File: src/rtl/sdram_tg_pkg.sv
// Shared FSM state type, LFSR constants and pattern helper for the SDRAM traffic generator.
package sdram_tg_pkg;

  typedef enum logic [2:0] {
    ST_IDLE    = 3'd0,
    ST_WR_REQ  = 3'd1,
    ST_WR_DATA = 3'd2,
    ST_WR_NEXT = 3'd3,
    ST_RD_REQ  = 3'd4,
    ST_RD_DATA = 3'd5,
    ST_RD_NEXT = 3'd6,
    ST_DONE    = 3'd7
  } tg_state_e;

  // Right-shifting Galois form of x^16+x^14+x^13+x^11+1.
  localparam logic [15:0] TG_LFSR_TAPS = 16'hB400;
  localparam logic [15:0] TG_LFSR_SEED = 16'hACE1;

  function automatic logic [15:0] tg_lfsr_pattern(input logic [15:0] addr16);
    logic [15:0] v_seed;
    v_seed = addr16 ^ TG_LFSR_SEED;
    v_seed = (v_seed == 16'h0000) ? 16'h0001 : v_seed;
    tg_lfsr_pattern = v_seed[0] ? ({1'b0, v_seed[15:1]} ^ TG_LFSR_TAPS)
                                : {1'b0, v_seed[15:1]};
  endfunction

endpackage

File: src/rtl/sdram_traffic_gen_if.sv
// User-port and status bundle between the traffic generator and the SDRAM controller / board logic.
interface sdram_traffic_gen_if #(
  parameter int ADDR_W = 23,
  parameter int DATA_W = 16,
  parameter int ERR_W  = 16
);
  logic              start;
  logic              wr_req;
  logic              wr_ack;
  logic [ADDR_W-1:0] wr_addr;
  logic              wr_data_req;
  logic [DATA_W-1:0] wr_data;
  logic              rd_req;
  logic              rd_ack;
  logic [ADDR_W-1:0] rd_addr;
  logic              rd_data_vld;
  logic [DATA_W-1:0] rd_data;
  logic              busy;
  logic              done;
  logic              pass;
  logic [ERR_W-1:0]  err_cnt;
  logic [ADDR_W-1:0] first_err_addr;

  modport master (
    input  start, wr_ack, wr_data_req, rd_ack, rd_data_vld, rd_data,
    output wr_req, wr_addr, wr_data, rd_req, rd_addr,
           busy, done, pass, err_cnt, first_err_addr
  );

  modport slave (
    output start, wr_ack, wr_data_req, rd_ack, rd_data_vld, rd_data,
    input  wr_req, wr_addr, wr_data, rd_req, rd_addr,
           busy, done, pass, err_cnt, first_err_addr
  );
endinterface

File: src/rtl/sdram_tg_pattern.sv
// Address -> expected data word, shared by the write and read-check paths.
// Build option TG_LFSR_PATTERN_EN selects the LFSR pattern; otherwise the word is the address.
module sdram_tg_pattern
  import sdram_tg_pkg::*;
#(
  parameter int IN_W   = 16,
  parameter int DATA_W = 16
) (
  input  logic [IN_W-1:0]   i_addr,
  output logic [DATA_W-1:0] o_pattern
);

`ifdef TG_LFSR_PATTERN_EN
  logic [15:0] w_lfsr;

  assign w_lfsr = tg_lfsr_pattern(16'(i_addr));

  // Replicate the 16-bit LFSR word across the full data width.
  always_comb begin
    o_pattern = '0;
    for (int i = 0; i < DATA_W; i++) begin
      o_pattern[i] = w_lfsr[i % 16];
    end
  end
`else
  assign o_pattern = DATA_W'(i_addr);
`endif

endmodule

File: src/rtl/sdram_traffic_gen.sv
// Write-then-verify SDRAM traffic generator: writes NUM_BURSTS bursts, reads them back and checks them.
// Build option TG_LFSR_PATTERN_EN switches the data pattern from incrementing address to LFSR.
module sdram_traffic_gen
  import sdram_tg_pkg::*;
#(
  parameter int          ADDR_W     = 23,
  parameter int          DATA_W     = 16,
  parameter int          BURST_LEN  = 8,
  parameter int          NUM_BURSTS = 16,
  parameter int unsigned BASE_ADDR  = 0,
  parameter int          ERR_W      = 16
) (
  input logic                 sys_clk,
  input logic                 sys_rst_n,
  sdram_traffic_gen_if.master bus
);

  localparam int WC_W = (BURST_LEN  > 1) ? $clog2(BURST_LEN)  : 1;
  localparam int BC_W = (NUM_BURSTS > 1) ? $clog2(NUM_BURSTS) : 1;
  localparam logic [WC_W-1:0]   WC_LAST = WC_W'(BURST_LEN - 1);
  localparam logic [BC_W-1:0]   BC_LAST = BC_W'(NUM_BURSTS - 1);
  localparam logic [ADDR_W-1:0] BASE    = ADDR_W'(BASE_ADDR);
  localparam logic [ADDR_W-1:0] STEP    = ADDR_W'(BURST_LEN);
`ifdef TG_LFSR_PATTERN_EN
  localparam int PAT_IN_W = (ADDR_W < 16) ? ADDR_W : 16;
`else
  localparam int PAT_IN_W = (ADDR_W < DATA_W) ? ADDR_W : DATA_W;
`endif

  tg_state_e         r_state;
  tg_state_e         w_next;
  logic [WC_W-1:0]   r_word_cnt;
  logic [BC_W-1:0]   r_burst_cnt;
  logic [ADDR_W-1:0] r_burst_addr;
  logic [ADDR_W-1:0] w_cur_addr;
  logic [DATA_W-1:0] w_pattern;
  logic [DATA_W-1:0] r_wr_data;
  logic              r_wr_req;
  logic              r_rd_req;
  logic              r_busy;
  logic              r_done;
  logic              r_pass;
  logic [ERR_W-1:0]  r_err_cnt;
  logic [ADDR_W-1:0] r_first_err;
  logic              w_word_last;
  logic              w_burst_last;

  assign w_cur_addr   = r_burst_addr + ADDR_W'(r_word_cnt);
  assign w_word_last  = (r_word_cnt == WC_LAST);
  assign w_burst_last = (r_burst_cnt == BC_LAST);

  sdram_tg_pattern #(
    .IN_W   (PAT_IN_W),
    .DATA_W (DATA_W)
  ) u_pattern (
    .i_addr    (w_cur_addr[PAT_IN_W-1:0]),
    .o_pattern (w_pattern)
  );

  // FSM state register.
  always_ff @(posedge sys_clk or negedge sys_rst_n) begin
    if (!sys_rst_n) begin
      r_state <= ST_IDLE;
    end else begin
      r_state <= w_next;
    end
  end

  // FSM next-state decode; acks and data strobes count only in their own state.
  always_comb begin
    w_next = r_state;
    case (r_state)
      ST_IDLE:    w_next = bus.start ? ST_WR_REQ : ST_IDLE;
      ST_WR_REQ:  w_next = bus.wr_ack ? ST_WR_DATA : ST_WR_REQ;
      ST_WR_DATA: w_next = (bus.wr_data_req && w_word_last) ? ST_WR_NEXT : ST_WR_DATA;
      ST_WR_NEXT: w_next = w_burst_last ? ST_RD_REQ : ST_WR_REQ;
      ST_RD_REQ:  w_next = bus.rd_ack ? ST_RD_DATA : ST_RD_REQ;
      ST_RD_DATA: w_next = (bus.rd_data_vld && w_word_last) ? ST_RD_NEXT : ST_RD_DATA;
      ST_RD_NEXT: w_next = w_burst_last ? ST_DONE : ST_RD_REQ;
      ST_DONE:    w_next = ST_IDLE;
      default:    w_next = ST_IDLE;
    endcase
  end

  // Registered status/request outputs derived from the upcoming state.
  always_ff @(posedge sys_clk or negedge sys_rst_n) begin
    if (!sys_rst_n) begin
      r_wr_req <= 1'b0;
      r_rd_req <= 1'b0;
      r_busy   <= 1'b0;
      r_done   <= 1'b0;
    end else begin
      r_wr_req <= (w_next == ST_WR_REQ);
      r_rd_req <= (w_next == ST_RD_REQ);
      r_busy   <= (w_next != ST_IDLE) && (w_next != ST_DONE);
      r_done   <= (w_next == ST_DONE);
    end
  end

  // Address/counter datapath, write data register and read-back checker.
  always_ff @(posedge sys_clk or negedge sys_rst_n) begin
    if (!sys_rst_n) begin
      r_word_cnt   <= '0;
      r_burst_cnt  <= '0;
      r_burst_addr <= '0;
      r_wr_data    <= '0;
      r_pass       <= 1'b0;
      r_err_cnt    <= '0;
      r_first_err  <= '0;
    end else begin
      case (r_state)
        ST_IDLE: begin
          if (bus.start) begin
            r_word_cnt   <= '0;
            r_burst_cnt  <= '0;
            r_burst_addr <= BASE;
            r_pass       <= 1'b0;
            r_err_cnt    <= '0;
            r_first_err  <= '0;
          end
        end
        ST_WR_DATA: begin
          if (bus.wr_data_req) begin
            r_wr_data  <= w_pattern;
            r_word_cnt <= w_word_last ? '0 : r_word_cnt + WC_W'(1);
          end
        end
        ST_WR_NEXT: begin
          if (w_burst_last) begin
            r_burst_cnt  <= '0;
            r_burst_addr <= BASE;
          end else begin
            r_burst_cnt  <= r_burst_cnt + BC_W'(1);
            r_burst_addr <= r_burst_addr + STEP;
          end
        end
        ST_RD_DATA: begin
          if (bus.rd_data_vld) begin
            r_word_cnt <= w_word_last ? '0 : r_word_cnt + WC_W'(1);
            if (bus.rd_data != w_pattern) begin
              // A zero count means this is the first mismatch of the pass.
              if (r_err_cnt == '0) begin
                r_first_err <= w_cur_addr;
              end
              if (r_err_cnt != {ERR_W{1'b1}}) begin
                r_err_cnt <= r_err_cnt + ERR_W'(1);
              end
            end
          end
        end
        ST_RD_NEXT: begin
          if (w_burst_last) begin
            r_pass <= (r_err_cnt == '0);
          end else begin
            r_burst_cnt  <= r_burst_cnt + BC_W'(1);
            r_burst_addr <= r_burst_addr + STEP;
          end
        end
        default: begin
          r_word_cnt <= r_word_cnt;
        end
      endcase
    end
  end

  assign bus.wr_req         = r_wr_req;
  assign bus.wr_addr        = r_burst_addr;
  assign bus.wr_data        = r_wr_data;
  assign bus.rd_req         = r_rd_req;
  assign bus.rd_addr        = r_burst_addr;
  assign bus.busy           = r_busy;
  assign bus.done           = r_done;
  assign bus.pass           = r_pass;
  assign bus.err_cnt        = r_err_cnt;
  assign bus.first_err_addr = r_first_err;

endmodule
File: src/flat_wrapper.sv
// flat-port wrapper written by rule: the top's interface ports become plain ports
module sdram_traffic_gen_flat import sdram_tg_pkg::*;
#(
  parameter int          ADDR_W     = 23,
  parameter int          DATA_W     = 16,
  parameter int          BURST_LEN  = 8,
  parameter int          NUM_BURSTS = 16,
  parameter int unsigned BASE_ADDR  = 0,
  parameter int          ERR_W      = 16
)
  (sys_clk, sys_rst_n, bus_start, bus_wr_ack, bus_wr_data_req, bus_rd_ack, bus_rd_data_vld, bus_rd_data, bus_wr_req, bus_wr_addr, bus_wr_data, bus_rd_req, bus_rd_addr, bus_busy, bus_done, bus_pass, bus_err_cnt, bus_first_err_addr);
  sdram_traffic_gen_if #(.ADDR_W(ADDR_W), .DATA_W(DATA_W), .ERR_W(ERR_W)) bus_i ();
  input logic sys_clk;
  input logic sys_rst_n;
  input wire logic [$bits(bus_i.start)-1:0] bus_start;
  input wire logic [$bits(bus_i.wr_ack)-1:0] bus_wr_ack;
  input wire logic [$bits(bus_i.wr_data_req)-1:0] bus_wr_data_req;
  input wire logic [$bits(bus_i.rd_ack)-1:0] bus_rd_ack;
  input wire logic [$bits(bus_i.rd_data_vld)-1:0] bus_rd_data_vld;
  input wire logic [$bits(bus_i.rd_data)-1:0] bus_rd_data;
  output wire logic [$bits(bus_i.wr_req)-1:0] bus_wr_req;
  output wire logic [$bits(bus_i.wr_addr)-1:0] bus_wr_addr;
  output wire logic [$bits(bus_i.wr_data)-1:0] bus_wr_data;
  output wire logic [$bits(bus_i.rd_req)-1:0] bus_rd_req;
  output wire logic [$bits(bus_i.rd_addr)-1:0] bus_rd_addr;
  output wire logic [$bits(bus_i.busy)-1:0] bus_busy;
  output wire logic [$bits(bus_i.done)-1:0] bus_done;
  output wire logic [$bits(bus_i.pass)-1:0] bus_pass;
  output wire logic [$bits(bus_i.err_cnt)-1:0] bus_err_cnt;
  output wire logic [$bits(bus_i.first_err_addr)-1:0] bus_first_err_addr;
  assign bus_i.start = bus_start;
  assign bus_i.wr_ack = bus_wr_ack;
  assign bus_i.wr_data_req = bus_wr_data_req;
  assign bus_i.rd_ack = bus_rd_ack;
  assign bus_i.rd_data_vld = bus_rd_data_vld;
  assign bus_i.rd_data = bus_rd_data;
  assign bus_wr_req = bus_i.wr_req;
  assign bus_wr_addr = bus_i.wr_addr;
  assign bus_wr_data = bus_i.wr_data;
  assign bus_rd_req = bus_i.rd_req;
  assign bus_rd_addr = bus_i.rd_addr;
  assign bus_busy = bus_i.busy;
  assign bus_done = bus_i.done;
  assign bus_pass = bus_i.pass;
  assign bus_err_cnt = bus_i.err_cnt;
  assign bus_first_err_addr = bus_i.first_err_addr;
  sdram_traffic_gen #(.ADDR_W(ADDR_W), .DATA_W(DATA_W), .BURST_LEN(BURST_LEN), .NUM_BURSTS(NUM_BURSTS), .BASE_ADDR(BASE_ADDR), .ERR_W(ERR_W)) u_core (.sys_clk(sys_clk), .sys_rst_n(sys_rst_n), .bus(bus_i));
endmodule
File: config.mk
export PLATFORM = ihp-sg13g2
export DESIGN_NAME = sdram_traffic_gen_flat
export DESIGN_NICKNAME = d
export VERILOG_FILES = /design/src/rtl/sdram_tg_pkg.sv /design/src/rtl/sdram_traffic_gen_if.sv /design/src/rtl/sdram_tg_pattern.sv /design/src/rtl/sdram_traffic_gen.sv /design/src/flat_wrapper.sv
export SDC_FILE = /design/constraint.sdc
export NUM_CORES = 1
export LEC_CHECK = 0
export BUFFER_PORTS_ARGS = -buffer_cell sg13g2_buf_1
export CORE_MARGIN = 17
export CORE_UTILIZATION = 40
export CTS_BUF_LIST = sg13g2_buf_2
export CTS_CLUSTER_DIAMETER = 100
export CTS_CLUSTER_SIZE = 8
export DETAILED_ROUTE_END_ITERATION = 6
export GPL_ROUTABILITY_DRIVEN = 0
export PLACE_DENSITY = 0.75
export RECOVER_POWER = 50
export SYNTH_ARGS = -nofsm -noshare
export SYNTH_HDL_FRONTEND = slang
export SYNTH_SLANG_ARGS = --single-unit
File: constraint.sdc
create_clock -name sys_clk -period 1.5 [get_ports sys_clk]
set_input_delay 0.075 -clock sys_clk [delete_from_list [all_inputs] [get_ports sys_clk]]
set_output_delay 0.075 -clock sys_clk [all_outputs]
set_load 0.01 [all_outputs]
# Word level (Yosys, flattened, before mapping)
# Index checks and enable logic that the tools add are counted.
dict set report totals {
  in_bits 23
  rom_bits 0
  latch_bits 0
  mem_count 0
  elab_cells 89
  out_inout_bits 106
  register_bits 93
  mem_bits_rw 0
}
dict set report classes {
  reduce_logical 16
  n_lt_le_gt_ge 0
  bitwise 0
  div_mod_pow 0
  eq_ne 23
  mux 33
  n_mul 0
  shifts 0
  add_sub_neg 5
}
# operator count
set ops {}
lappend ops {{23-bit two-way mux} 6}
lappend ops {{23-bit one-hot mux with 3 select lines} 1}
lappend ops {{16-bit two-way mux} 4}
lappend ops {{23-bit one-hot mux with 2 select lines} 1}
lappend ops {{16-bit one-hot mux with 2 select lines} 1}
lappend ops {{3-bit one-hot mux with 8 select lines} 1}
lappend ops {{23-bit by 3-bit adder with 23-bit output} 1}
lappend ops {{23-bit by 4-bit adder with 23-bit output, second input constant} 1}
lappend ops {{3-bit == test, second input constant} 7}
lappend ops {{16-bit by 1-bit adder with 16-bit output, second input constant} 1}
lappend ops {{16-bit zero test} 1}
lappend ops {{16-bit != test} 1}
lappend ops {{16-bit != test, second input constant} 1}
lappend ops {{3-bit two-way mux} 5}
lappend ops {{4-bit two-way mux} 3}
lappend ops {{4-bit one-hot mux with 3 select lines} 1}
lappend ops {{5-bit AND reduction} 2}
lappend ops {{3-bit one-hot mux with 3 select lines} 1}
lappend ops {{3-bit nonzero test} 3}
lappend ops {{2-bit by 1-bit != test with 1-bit output, second input constant} 4}
lappend ops {{2-bit != test, second input constant} 4}
lappend ops {{3-bit by 1-bit == test with 1-bit output, second input constant} 2}
lappend ops {{3-bit by 2-bit == test with 1-bit output, second input constant} 2}
lappend ops {{2-bit two-way mux} 3}
lappend ops {{12 further kinds} 20}

# Logic depth before layout (Yosys ltp)
# Gate-level depths: netlist of run 1.
dict set report logic_depth {
  depth_word 6
  depth_mapped 10
  ltp_nobuf 6
}

# Cells and area by module
# From an unflattened synthesis of run 1, not the netlist that was laid out.
dict set report hier_totals {
  hier_cells 555
  area_unflattened_um2 9104.5
}
# mod cells_each n_inst seq_area_each_um2 area_each_um2
set modules_own_cells {}
lappend modules_own_cells {sdram_traffic_gen 539 1 4409.0 8988.4}
lappend modules_own_cells {sdram_tg_pattern 16 1 0.0 116.1}

# Worst setup path before layout of run 1
# No wires, ideal clock.
dict set report synth_path {
  path_type {flip-flop to flip-flop}
  from {register u_core.r_err_cnt[1], in the netlist u_core.bus.err_cnt[1]}
  to {register u_core.r_err_cnt[14], in the netlist u_core.bus.err_cnt[14]}
  path_stages_with_launch 11
  arrival_ps 1182
  required_ps 1372
  path_slack_ps 190
  setup_ps 128
  n_path_buf 4
  synth_period_minus_slack_ps 1310
  path_cell_list {dfrbpq_1 > buf_8 > nand4_1 > buf_1 > nor4_2 > a221oi_1 > o21ai_1 > buf_8 > buf_16 > o21ai_1 > o21ai_1}
}
dict set report synth_between {
  elab_chain_len 5
  elab_cells_between_ends 8
  classes_between {add/sub: 1; eq/ne: 2; mux: 4; reduce/logical: 1}
}
# item line_no
set synth_lines {}
lappend synth_lines {{from (decl)} sdram_traffic_gen.sv:43} ;# logic [ERR_W-1:0] r_err_cnt;
lappend synth_lines {{from (signal assigned)} sdram_traffic_gen.sv:146} ;# r_err_cnt <= r_err_cnt + ERR_W'(1);
lappend synth_lines {{16-bit by 1-bit adder with 16-bit output} sdram_traffic_gen.sv:146}
lappend synth_lines {{16-bit two-way mux} sdram_traffic_gen.sv:145} ;# if (r_err_cnt != {ERR_W{1'b1}}) begin
lappend synth_lines {{16-bit two-way mux} sdram_traffic_gen.sv:140} ;# if (bus.rd_data != w_pattern) begin
lappend synth_lines {{16-bit two-way mux} sdram_traffic_gen.sv:138} ;# if (bus.rd_data_vld) begin
lappend synth_lines {{16-bit one-hot mux with 2 select lines} sdram_traffic_gen.sv:111} ;# case (r_state)
# Several ways; a longest one is shown, not always the timed one. The select of a mux whose other input is x is not followed.
# A chain may end at the register's enable or synchronous reset.

# Final worst setup path of run 1
dict set report layout_path {
  from {register u_core.r_err_cnt[5], in the netlist u_core.bus.err_cnt[5]}
  to {register u_core.r_pass, in the netlist u_core.bus.pass}
}
dict set report layout_between {
  elab_chain_len 3
}
# item line_no
set layout_lines {}
lappend layout_lines {{16-bit zero test} sdram_traffic_gen.sv:153} ;# r_pass <= (r_err_cnt == '0);
lappend layout_lines {{1-bit two-way mux} sdram_traffic_gen.sv:152} ;# if (w_burst_last) begin
lappend layout_lines {{1-bit one-hot mux with 2 select lines} sdram_traffic_gen.sv:111}
lappend layout_lines {{to (signal assigned)} sdram_traffic_gen.sv:153}
lappend layout_lines {{to (decl)} sdram_traffic_gen.sv:42} ;# logic r_pass;
# No other way between the ends. The select of a mux whose other input is x is not followed.

==> flow_summary_export.csv, run 1 <==
group,metric,value,unit
routing,antenna_left,0,
global_routing,grt_pass1_vias,4333,
routing,via_count,4397,
setup_path,regToRegEndpoint,"u_core.bus.pass",
global_routing,track_usage,0.08018,
clock_network,cts_buffers,17,
sta,holdWs,0.09188,ns
outcome,status,"finished with violations",
place,portBuffers,122,
routing,dr_wl_metal4,810,um
clock_network,h-tree-depth,4,
floorplanning,die_area,0.03318,mm^2
power_and_ir_drop,seq_power_share,0.681,
setup_path,r2r_start,"u_core.bus.err_cnt[5]",
floorplanning,n_tap_cell,0,
sta,clock_skew,0.01865,ns
setup_path,reg2regPathDepth,12,
finish,area_growth,13.95,%
power_and_ir_drop,power.switching,1.197,mW
routing,route.detailed.drc,0,
global_routing,grt_pass1_wl,30.20,mm
place,pre_cts_slack,-0.04483,ns
routing,wl,20.17,mm
setup_path,crit_slowest_cell,"dfrbpq_2",
min_path,whs_path_depth,5,
floorplanning,core,0.02124,mm^2
global_routing,antenna_found_initial,0,
setup_path,arrival,1.67,ns
clock_network,cts.reportedPaths.clkPinSlew,0.08,ns
yosys,synth_cells,546,
global_routing,grt_max_degree,17,
job,maxCapViolations,0,
sta,period_share,0.9677,
clock_network,clock_latency,0.35,ns
min_path,min_from,"bus_rd_ack",
power_and_ir_drop,p_per_area,530.0,mW/mm^2
yosys,ys_ff_latch,90,
setup_path,path_class,"flip-flop to flip-flop",
setup_path,critical_path.startpoint_type,"flip-flop",
floorplanning,die_h,182.1,um
sta,drv_fanout,1,
routing,routedWlPerCell,28.22,um
clock_network,cts_tree,"built",
power_and_ir_drop,intPower,4.104,mW
setup_path,critPathRequiredTime,1.72,ns
yosys,yosysSeqAreaShare,0.5023,
global_routing,overflow,0,
routing,firstDrtPassIters,5,
floorplanning,ios,129,
sta,min_period,1.451,ns
sta,hold_violations,0,
power_and_ir_drop,total_power,5.301,mW
finish,fillers,1266,
setup_path,worstPathCellList,"nor4_2 -> nand4_1 -> buf_1 -> buf_1 -> buf_1 -> buf_1 -> buf_1 -> buf_1 -> buf_1 -> buf_1 -> nor3_1 -> nand2b_1",
setup_path,reg2reg_slack,0.05,ns
floorplanning,die_width,182.1,um
min_path,hp-class,"primary input to flip-flop",
sta,maxSlewViolCount,0,
yosys,synth_area_per_cell,16.08,um^2
clock_network,clock_path_buffers,2,
finish,design_area,0.01000,mm^2
finish,layout.nets,734,
routing,metal3WireLength,9.189,mm
place,dp_hpwl,16.07,mm
sta,max_freq,688.9,MHz
power_and_ir_drop,power_frac_comb,0.178,
place,placed_cell_area,0.009562,mm^2
yosys,yosys_warnings,1,
setup_path,cp_common_cell,"buf_1",
sta,setup_viol,0,
power_and_ir_drop,ir_worst_vdd,4.271,mV
setup_path,worst_setup_path_end_kind,"flip-flop",
floorplanning,row_count,38,
clock_network,cts-root-buf,"buf_2",
power_and_ir_drop,cellLeakagePower,740.9,nW
routing,via_per_inst,6.150,
min_path,min_to,"u_core.r_state[0]",
sta,fin_ws,0.04851,ns
yosys,synth_area,0.008778,mm^2
routing,metal2_length,10.18,mm
setup_path,slowest_delay,0.21,ns
power_and_ir_drop,swShare,0.2258,
routing,drt_iter0_markers,325,
sta,slew_headroom,0.8604,
power_and_ir_drop,power_frac_clock,0.141,
clock_network,cts_sinks,90,
finish,antenna-diode-count,0,
yosys,yosysUniqueCellTypes,36,
sta,tightest_slew,0.3499,ns
outcome,violations,"fanout limit",
setup_path,crit_fanout,2,
finish,drive_gt1_frac,0.08112,
floorplanning,start_util,0.4134,
cell families (layout without fill, tap and decap cells):
kind of cell / count (synthesis) / in the layout / share of synthesized area
buffers and inverters: 93 / 257 / 0.09343
xor gates and xnor gates: 32 / 32 / 0.05292
DFF: 90 / 90 / 0.5023
muxes: 12 / 12 / 0.02480
and+or+nand+nor: 220 / 220 / 0.2189
AOI/OAI and AO/OA: 98 / 98 / 0.1068
other: 1 / 6 / 0.0008268
routing by layer:
layer / global-route usage / vias up / part of all wire
Metal1: - / 2186 / -
Metal2: 0.1985 / 2050 / 0.50
Metal3: 0.1292 / 161 / 0.46
Metal4: 0.0008084 / 0 / 0.040
Metal5: 0 / - / 0
cell usage after synthesis:
master / instances / area share
and2_1: 5 / 0.0052
nand2b_2: 1 / 0.0017
and3_1: 3 / 0.0043
mux2_1: 12 / 0.025
xnor2_1: 13 / 0.021
buf_2: 17 / 0.018
buf_1: 52 / 0.043
nor2_1: 44 / 0.036
buf_16: 1 / 0.0052
buf_8: 4 / 0.011
nand2b_1: 16 / 0.017
nor4_1: 10 / 0.012
or4_1: 1 / 0.0017
inv_1: 14 / 0.0087
a22oi_1: 5 / 0.0062
dfrbpq_1: 90 / 0.50
or2_1: 5 / 0.0052
nor4_2: 1 / 0.0025
a21o_1: 8 / 0.012
xor2_1: 19 / 0.031
a21oi_2: 1 / 0.0017
nor3_2: 1 / 0.0019
nand3_1: 14 / 0.014
nand3b_1: 7 / 0.010
a221oi_1: 1 / 0.0017
nor2b_1: 11 / 0.011
tielo: 1 / 0.00083
nor2b_2: 1 / 0.0014
nand2_1: 71 / 0.059
o21ai_1: 70 / 0.072
buf_4: 5 / 0.0083
or3_1: 2 / 0.0029
a21oi_1: 13 / 0.013
nor3_1: 12 / 0.012
nand4_1: 12 / 0.015
and4_1: 3 / 0.0050
through the flow:
stage / cells / TNS (ns) / util
5_1_grt: 715 / -0.08850 / 0.4710
4_1_cts: 704 / 0 / 0.4631
3_3_place_gp: 671 / -0.01990 / 0.4503
6_report: 715 / 0 / 0.4710
3_5_place_dp: 671 / -0.3769 / 0.4503
2_1_floorplan: 551 / 0 / -
worst max path at each step:
| stage | start | endpoint | cells after the start |
|---|---|---|---|
| finish | u_core.bus.err_cnt[5] | u_core.bus.pass | 12 |
| CTS | u_core.bus.err_cnt[4] | u_core.bus.err_cnt[8] | 8 |
| floorplan | u_core.bus.err_cnt[1] | u_core.bus.err_cnt[14] | 10 |
| global route | u_core.bus.err_cnt[13] | u_core.bus.pass | 12 |
| detailed placement | u_core.bus.err_cnt[6] | u_core.bus.first_err_addr[18] | 8 |
| global placement | u_core.bus.err_cnt[3] | u_core.bus.first_err_addr[6] | 8 |
what timing repair did:
item,in CTS,in global routing
setup buffers,10,10
resized for setup,2,27
gates cloned,0,0
hold buffers,0,1
setup endpoints to repair,25,42
hold endpoints to repair,0,2
pin swaps,2,10
power by group through the flow:
stage / Sequential, mW / Clock (mW) / Combinational [mW]
3_5_place_dp: 3.68 / 0 / 0.922
2_1_floorplan: 3.66 / 0 / 0.667
4_1_cts: 3.61 / 0.768 / 0.929
5_1_grt: 3.62 / 0.864 / 1.04
3_3_place_gp: 3.67 / 0 / 0.902
6_report: 3.61 / 0.746 / 0.944
final cells by class:
class | count | area, um^2 | share of cell area
flip-flops and latches | 90 | 4433 | 0.4431
tie cells | 6 | 43.55 | 0.004353
repair buffers | 220 | 1677 | 0.1676
clock inverters | 6 | 32.66 | 0.003265
inverters | 14 | 76.20 | 0.007618
multi-input cells | 362 | 3587 | 0.3586
clock buffers | 17 | 154.2 | 0.01542
placed cells by master (no fill, tap or decap), types with 13 or more instances in the layout:
cell / synthesis / final
dfrbpq_1: 90 / 77
nand2b_1: 16 / 16
nor2_1: 44 / 44
nand2_1: 71 / 70
inv_1: 14 / 20
xor2_1: 19 / 19
buf_2: 17 / 30
xnor2_1: 13 / 13
nand3_1: 14 / 14
buf_1: 52 / 202
dfrbpq_2: 0 / 13
o21ai_1: 70 / 70
state kept, by name, summed over array words and instances, names as in the netlist:
register                   count
u_core.bus.first_err_addr     23
u_core.bus.rd_addr            20
u_core.bus.err_cnt            16
u_core.bus.wr_data            16
u_core.r_burst_cnt             4
u_core.r_state                 3
u_core.r_word_cnt              3
u_core.bus.busy                1
u_core.bus.done                1
u_core.bus.pass                1
u_core.bus.rd_req              1
u_core.bus.wr_req              1
critical path, delay by kind of cell (launching register included):
kind | cells | cell delay (ns)
flip-flops | 1 | 0.21
AND/OR/NAND/NOR | 4 | 0.55
buffers and inverters | 8 | 0.56
(Power assumes the default switching activity.)
==> run 2: changes to the inputs <==
- CORE_UTILIZATION: 40 -> 45
- PLACE_DENSITY: 0.75 -> 0.82
==> run 2 against run 1 <==
Net effect: the flow still finishes with violations (fanout limit); sequential power barely moved; critical path depth increased by 1; maximum frequency grew 0.22%; via count is 2.4% higher; power rose by 0.64%; die area fell by 9.1%; first-iteration DRC count fell by 9.5%.
==> flow_summary_export.csv, run 2 (synthesis gave the netlist of run 1 again) <==
group,metric,value,unit
sta,rsz0062_at_grt,"true",
finish,layout_common_cells,"buf_1, dfrbpq_1, nand2_1, o21ai_1, nor2_1",
sta,maxSlewViolCount,0,
finish,largest_register_ffs,23,
clock_network,h-tree-depth,4,
finish,layout.nets,740,
floorplanning,die_width,173.7,um
clock_network,cts_tree,"built",
setup_path,path_class,"flip-flop to flip-flop",
finish,utilization,0.5315,
routing,drt_iter0_markers,294,
sta,slew_headroom,0.8494,
clock_network,clock_path_buffers,2,
floorplanning,die_h,173.7,um
place,pre_cts_slack,-0.08208,ns
routing,route.detailed.drc,0,
place,placed_cell_area,0.009660,mm^2
clock_network,cts_buffers,17,
routing,firstDrtPassIters,6,
global_routing,grt_max_degree,17,
finish,antenna-diode-count,0,
clock_network,cts_sinks,90,
finish,drive_gt1_frac,0.08877,
sta,clock_skew,0.01623,ns
sta,fin_ws,0.05175,ns
setup_path,critPathRequiredTime,1.72,ns
floorplanning,ios,129,
routing,via_count,4501,
global_routing,antenna_found_initial,0,
routing,dr_wl_metal4,936,um
global_routing,track_usage,0.08936,
sta,min_period,1.448,ns
place,portBuffers,122,
outcome,status,"finished with violations",
outcome,violations,"fanout limit",
job,maxCapViolations,0,
routing,metal2_length,10.37,mm
sta,drv_fanout,1,
finish,design_area,0.01007,mm^2
sta,hold_violations,0,
min_path,hp-class,"primary input to async pin",
clock_network,cts-root-buf,"buf_2",
clock_network,clock_latency,0.35,ns
sta,period_share,0.9655,
routing,routedWlPerCell,28.26,um
setup_path,critical_path.startpoint_type,"flip-flop",
finish,mostFrequentLayoutCell,"buf_1",
sta,setup_viol,0,
routing,metal3WireLength,9.070,mm
power_and_ir_drop,p_per_area,529.9,mW/mm^2
place,dp_hpwl,16.27,mm
setup_path,worst_setup_path_end_kind,"flip-flop",
global_routing,grt_pass1_wl,30.67,mm
routing,antenna_left,0,
clock_network,cts_hold_buf,0,
power_and_ir_drop,cellLeakagePower,601.3,nW
global_routing,overflow,0,
finish,area_growth,14.70,%
floorplanning,n_tap_cell,0,
routing,top_layer,"Metal4",
floorplanning,start_util,0.4634,
routing,wl,20.38,mm
setup_path,crit_fanout,4,
clock_network,cts.reportedPaths.clkPinSlew,0.07,ns
sta,max_freq,690.5,MHz
sta,fin_setup_tns,0,ns
floorplanning,die_area,0.03016,mm^2
sta,tightest_slew,0.3776,ns
finish,fillers,1058,
power_and_ir_drop,total_power,5.335,mW
floorplanning,row_count,36,
floorplanning,core,0.01894,mm^2
setup_path,arrival,1.67,ns
routing,via_per_inst,6.243,
global_routing,grt_pass1_vias,4441,
power_and_ir_drop,ir_worst_vdd,5.318,mV
[run 2: cell count changes in the layout (fill, tap and decap cells not counted), sizes merged]
cell	previous run	this run
dlygate4sd3	1	0
buf	236	243
[run 2: layer usage]
metal   vias to the layer above  GRT usage
Metal1                     2191          -
Metal2                     2143     0.2287
Metal3                      167     0.1374
Metal4                        0   0.002845
Metal5                        -          0
[run 2: worst paths after layout]
kind	start	to	slack [ns]	cells past startpoint
max in group asynchronous	sys_rst_n	u_core.r_word_cnt[1]	0.83	3
worst min-delay path	sys_rst_n	u_core.bus.first_err_addr[19]	0.09	1
worst max-delay path	u_core.bus.err_cnt[11]	u_core.bus.pass	0.05	13
worst min register to register	u_core.bus.wr_data[12]	u_core.bus.wr_data[12]	0.30	2
min in group sys_clk	bus_rd_ack	u_core.r_state[0]	0.10	5
worst max register to register	u_core.bus.err_cnt[11]	u_core.bus.pass	0.05	13
[run 2: power breakdown]
group / internal (mW) / switching [mW]
sequential: 3.51 / 0.0850
combinational: 0.381 / 0.619
clock: 0.234 / 0.510
total: 4.12 / 1.21
[run 2: what timing repair did]
action,in CTS,in global routing
gates resized for setup,4,23
endpoints found under the setup margin,26,30
pin swaps,3,6
setup buffers,14,4
[run 2: critical path, cell delays in order (launching register included)]
cell	delay, ns
dfrbpq_1	0.22
nor4_1	0.17
nand4_1	0.15
buf_1	0.10
buf_1	0.06
buf_1	0.07
buf_2	0.08
buf_1	0.07
buf_1	0.06
buf_1	0.06
buf_1	0.06
buf_1	0.08
nor3_2	0.07
nand2b_1	0.08
[run 2: through the flow]
stage          instances  hold slack (ns)
6_report             721          0.08884
4_1_cts              717          0.09129
2_1_floorplan        551           0.1720
5_1_grt              721          0.06022
3_3_place_gp         680           0.2750
3_5_place_dp         680           0.2817
[run 2: layout make-up]
class | instances | area (um^2) | share of cell area
Timing Repair Buffer | 226 | 1740 | 0.1728
Inverter | 14 | 76.20 | 0.007569
Clock buffer | 17 | 154.2 | 0.01532
Tie cell | 6 | 43.55 | 0.004325
Sequential cell | 90 | 4424 | 0.4394
Clock inverter | 6 | 32.66 | 0.003244
Multi-Input combinational cell | 362 | 3598 | 0.3574
==> run 3: changes to the inputs <==
- CORE_ASPECT_RATIO: default -> 0.9
- CORE_UTILIZATION: 45 -> 26
- PLACE_DENSITY: 0.82 -> 0.56
- SLEW_MARGIN: default -> 20
==> run 3 against run 2 <==
Net effect: the run still ends with fanout limit unresolved; clock skew is 0.0038 ns higher; register-to-register slack better by 0.03 ns; count of clock-buffer cells in the layout is the same; die area increased by 57%; setup slack improved by 0.028 ns; utilization fell by 23 points; combinational power down 5%; clock power up 3.1%; largest cell class unchanged; highest routed layer unchanged.
==> flow_summary_export.csv, run 3 (synthesis gave the netlist of run 1 again) <==
group,metric,value,unit
finish,utilization,0.2996,
setup_path,crit_slowest_cell,"dfrbpq_1",
floorplanning,core,0.03282,mm^2
floorplanning,row_count,45,
global_routing,grt_max_degree,17,
power_and_ir_drop,total_power,5.320,mW
finish,fillers,2256,
finish,mostFrequentLayoutCell,"buf_1",
sta,slew_headroom,0.8987,
global_routing,track_usage,0.05752,
place,dp_cells,673,
global_routing,grt_pass1_vias,4213,
routing,via_count,4062,
setup_path,worst-path-buf-inv,2,
global_routing,metal4_usage,0,
routing,firstDrtPassIters,4,
finish,antenna-diode-count,0,
sta,tightest_slew,0.2540,ns
setup_path,worst_setup_path_end_kind,"flip-flop",
routing,antenna_left,0,
finish,layout.nets,719,
clock_network,cts_buffers,17,
routing,drt_iter0_markers,160,
setup_path,r2r_start,"u_core.r_state[2]",
clock_network,clock_latency,0.36,ns
routing,via_per_inst,5.803,
global_routing,antenna_found_initial,0,
finish,design_area,0.009832,mm^2
outcome,status,"finished with violations",
global_routing,use_metal2,0.1316,
outcome,violations,"fanout limit",
clock_network,cts_sinks,90,
setup_path,critical_path.startpoint_type,"flip-flop",
setup_path,path_class,"flip-flop to flip-flop",
clock_network,cts-root-buf,"buf_2",
routing,routedWlPerCell,28.73,um
power_and_ir_drop,p_per_area,541.1,mW/mm^2
clock_network,cts.reportedPaths.clkPinSlew,0.08,ns
global_routing,grt_pass1_wl,30.07,mm
job,maxCapViolations,0,
sta,setup_viol,0,
place,placed_cell_area,0.009576,mm^2
setup_path,regToRegEndpoint,"u_core.bus.err_cnt[6]",
setup_path,slowest_delay,0.28,ns
finish,multi_input_area,0.003576,mm^2
setup_path,crit_path_start,"u_core.r_state[2]",
floorplanning,die_h,208.3,um
clock_network,cts_tree,"built",
sta,drv_fanout,1,
min_path,whs_path_depth,5,
min_path,min_to,"u_core.r_state[0]",
sta,hold_violations,0,
setup_path,reg2regPathDepth,8,
clock_network,clock_path_buffers,2,
floorplanning,die_area,0.04743,mm^2
finish,instances_no_fill,700,
finish,regArea,0.004411,mm^2
setup_path,crit_fanout,8,
floorplanning,ios,129,
place,dp_hpwl,16.26,mm
finish,layout_common_cells,"buf_1, dfrbpq_1, nand2_1, o21ai_1, nor2_1",
routing,route.detailed.drc,0,
setup_path,reg2reg_slack,0.08,ns
power_and_ir_drop,ir_worst_vdd,12.93,mV
sta,clock_skew,0.02006,ns
setup_path,critPathRequiredTime,1.75,ns
setup_path,cp_top_family,"simple AND/OR/NAND/NOR gates",
global_routing,use_metal3,0.1014,
floorplanning,n_tap_cell,0,
finish,area_growth,12.01,%
sta,period_share,0.9466,
floorplanning,die_width,227.7,um
sta,max_freq,704.3,MHz
setup_path,arrival,1.67,ns
global_routing,overflow,0,
power_and_ir_drop,cellLeakagePower,1459,nW
sta,maxSlewViolCount,0,
finish,largest_register_ffs,23,
floorplanning,start_util,0.2674,
sta,min_period,1.420,ns
finish,drive_gt1_frac,0.05571,
place,portBuffers,122,
setup_path,worstPathCellList,"nand3b_1 -> buf_1 -> or4_1 -> nor3_2 -> a21o_1 -> nand2b_2 -> buf_8 -> o21ai_1",
min_path,hp-class,"primary input to flip-flop",
min_path,min_from,"bus_rd_ack",
routing,wl,20.11,mm
global_routing,top_usage_layer,"Metal2",
clock_network,h-tree-depth,4,
-- run 3: cell types whose count changed in the layout (fill, tap and decap cells not counted) --
cell	change
and3_1	+1
buf_4	-4
nor4_1	+2
dfrbpq_1	+7
and3_2	-1
dfrbpq_2	-7
buf_2	-11
buf_1	-6
nor4_2	-2
-- run 3: layout make-up --
| cell class | count | share of cell area |
|---|---|---|
| clock buffer | 17 | 0.01569 |
| clock inverter | 6 | 0.003322 |
| inverter | 14 | 0.007751 |
| multi-input combinational | 362 | 0.3637 |
| sequential | 90 | 0.4486 |
| tie | 6 | 0.004429 |
| timing repair buffer | 205 | 0.1565 |
-- run 3: how the worst max path moves through the flow --
stage | cells past startpoint | to | slack (ns)
finish | 8 | u_core.bus.err_cnt[6] | 0.08
global route | 7 | u_core.bus.err_cnt[12] | -0.002
CTS | 8 | u_core.bus.first_err_addr[16] | 0.03
detailed placement | 8 | u_core.bus.first_err_addr[20] | 0.02
global placement | 8 | u_core.bus.first_err_addr[17] | 0.07
floorplan | 10 | u_core.bus.err_cnt[14] | 0.19
-- run 3: metal layers --
metal | vias up | routed length, um
Metal5 | - | 0
Metal4 | 0 | 264
Metal3 | 45 | 9803
Metal2 | 1857 | 10050
Metal1 | 2160 | -
-- run 3: worst min-delay path, stage by stage --
cell	delay (ns)
buf_1	0.06
a22oi_1	0.07
nor2_1	0.08
nor4_2	0.07
inv_1	0.03
-- run 3: stage by stage --
step	setup TNS, ns	setup WS, ns	hold WS [ns]
final	0	0.08010	0.09565
after global routing	-0.003596	-0.002091	0.06608
after CTS	0	0.02880	0.07090
after detailed placement	0	0.02071	0.2807
after global placement	0	0.06527	0.2733
after floorplan	0	0.1898	0.1720
-- run 3: power breakdown --
group          internal [mW]  switching (mW)
Clock                  0.234           0.532
Combinational          0.368           0.577
Sequential              3.50           0.104
Total                   4.10            1.21
-- run 3: timing repair --
item / CTS / global route
gates resized for setup: 0 / 9
endpoints found under the setup margin: 3 / 38
setup buffers: 1 / 3
pin swaps: 1 / 4
hold buffers: 0 / 0
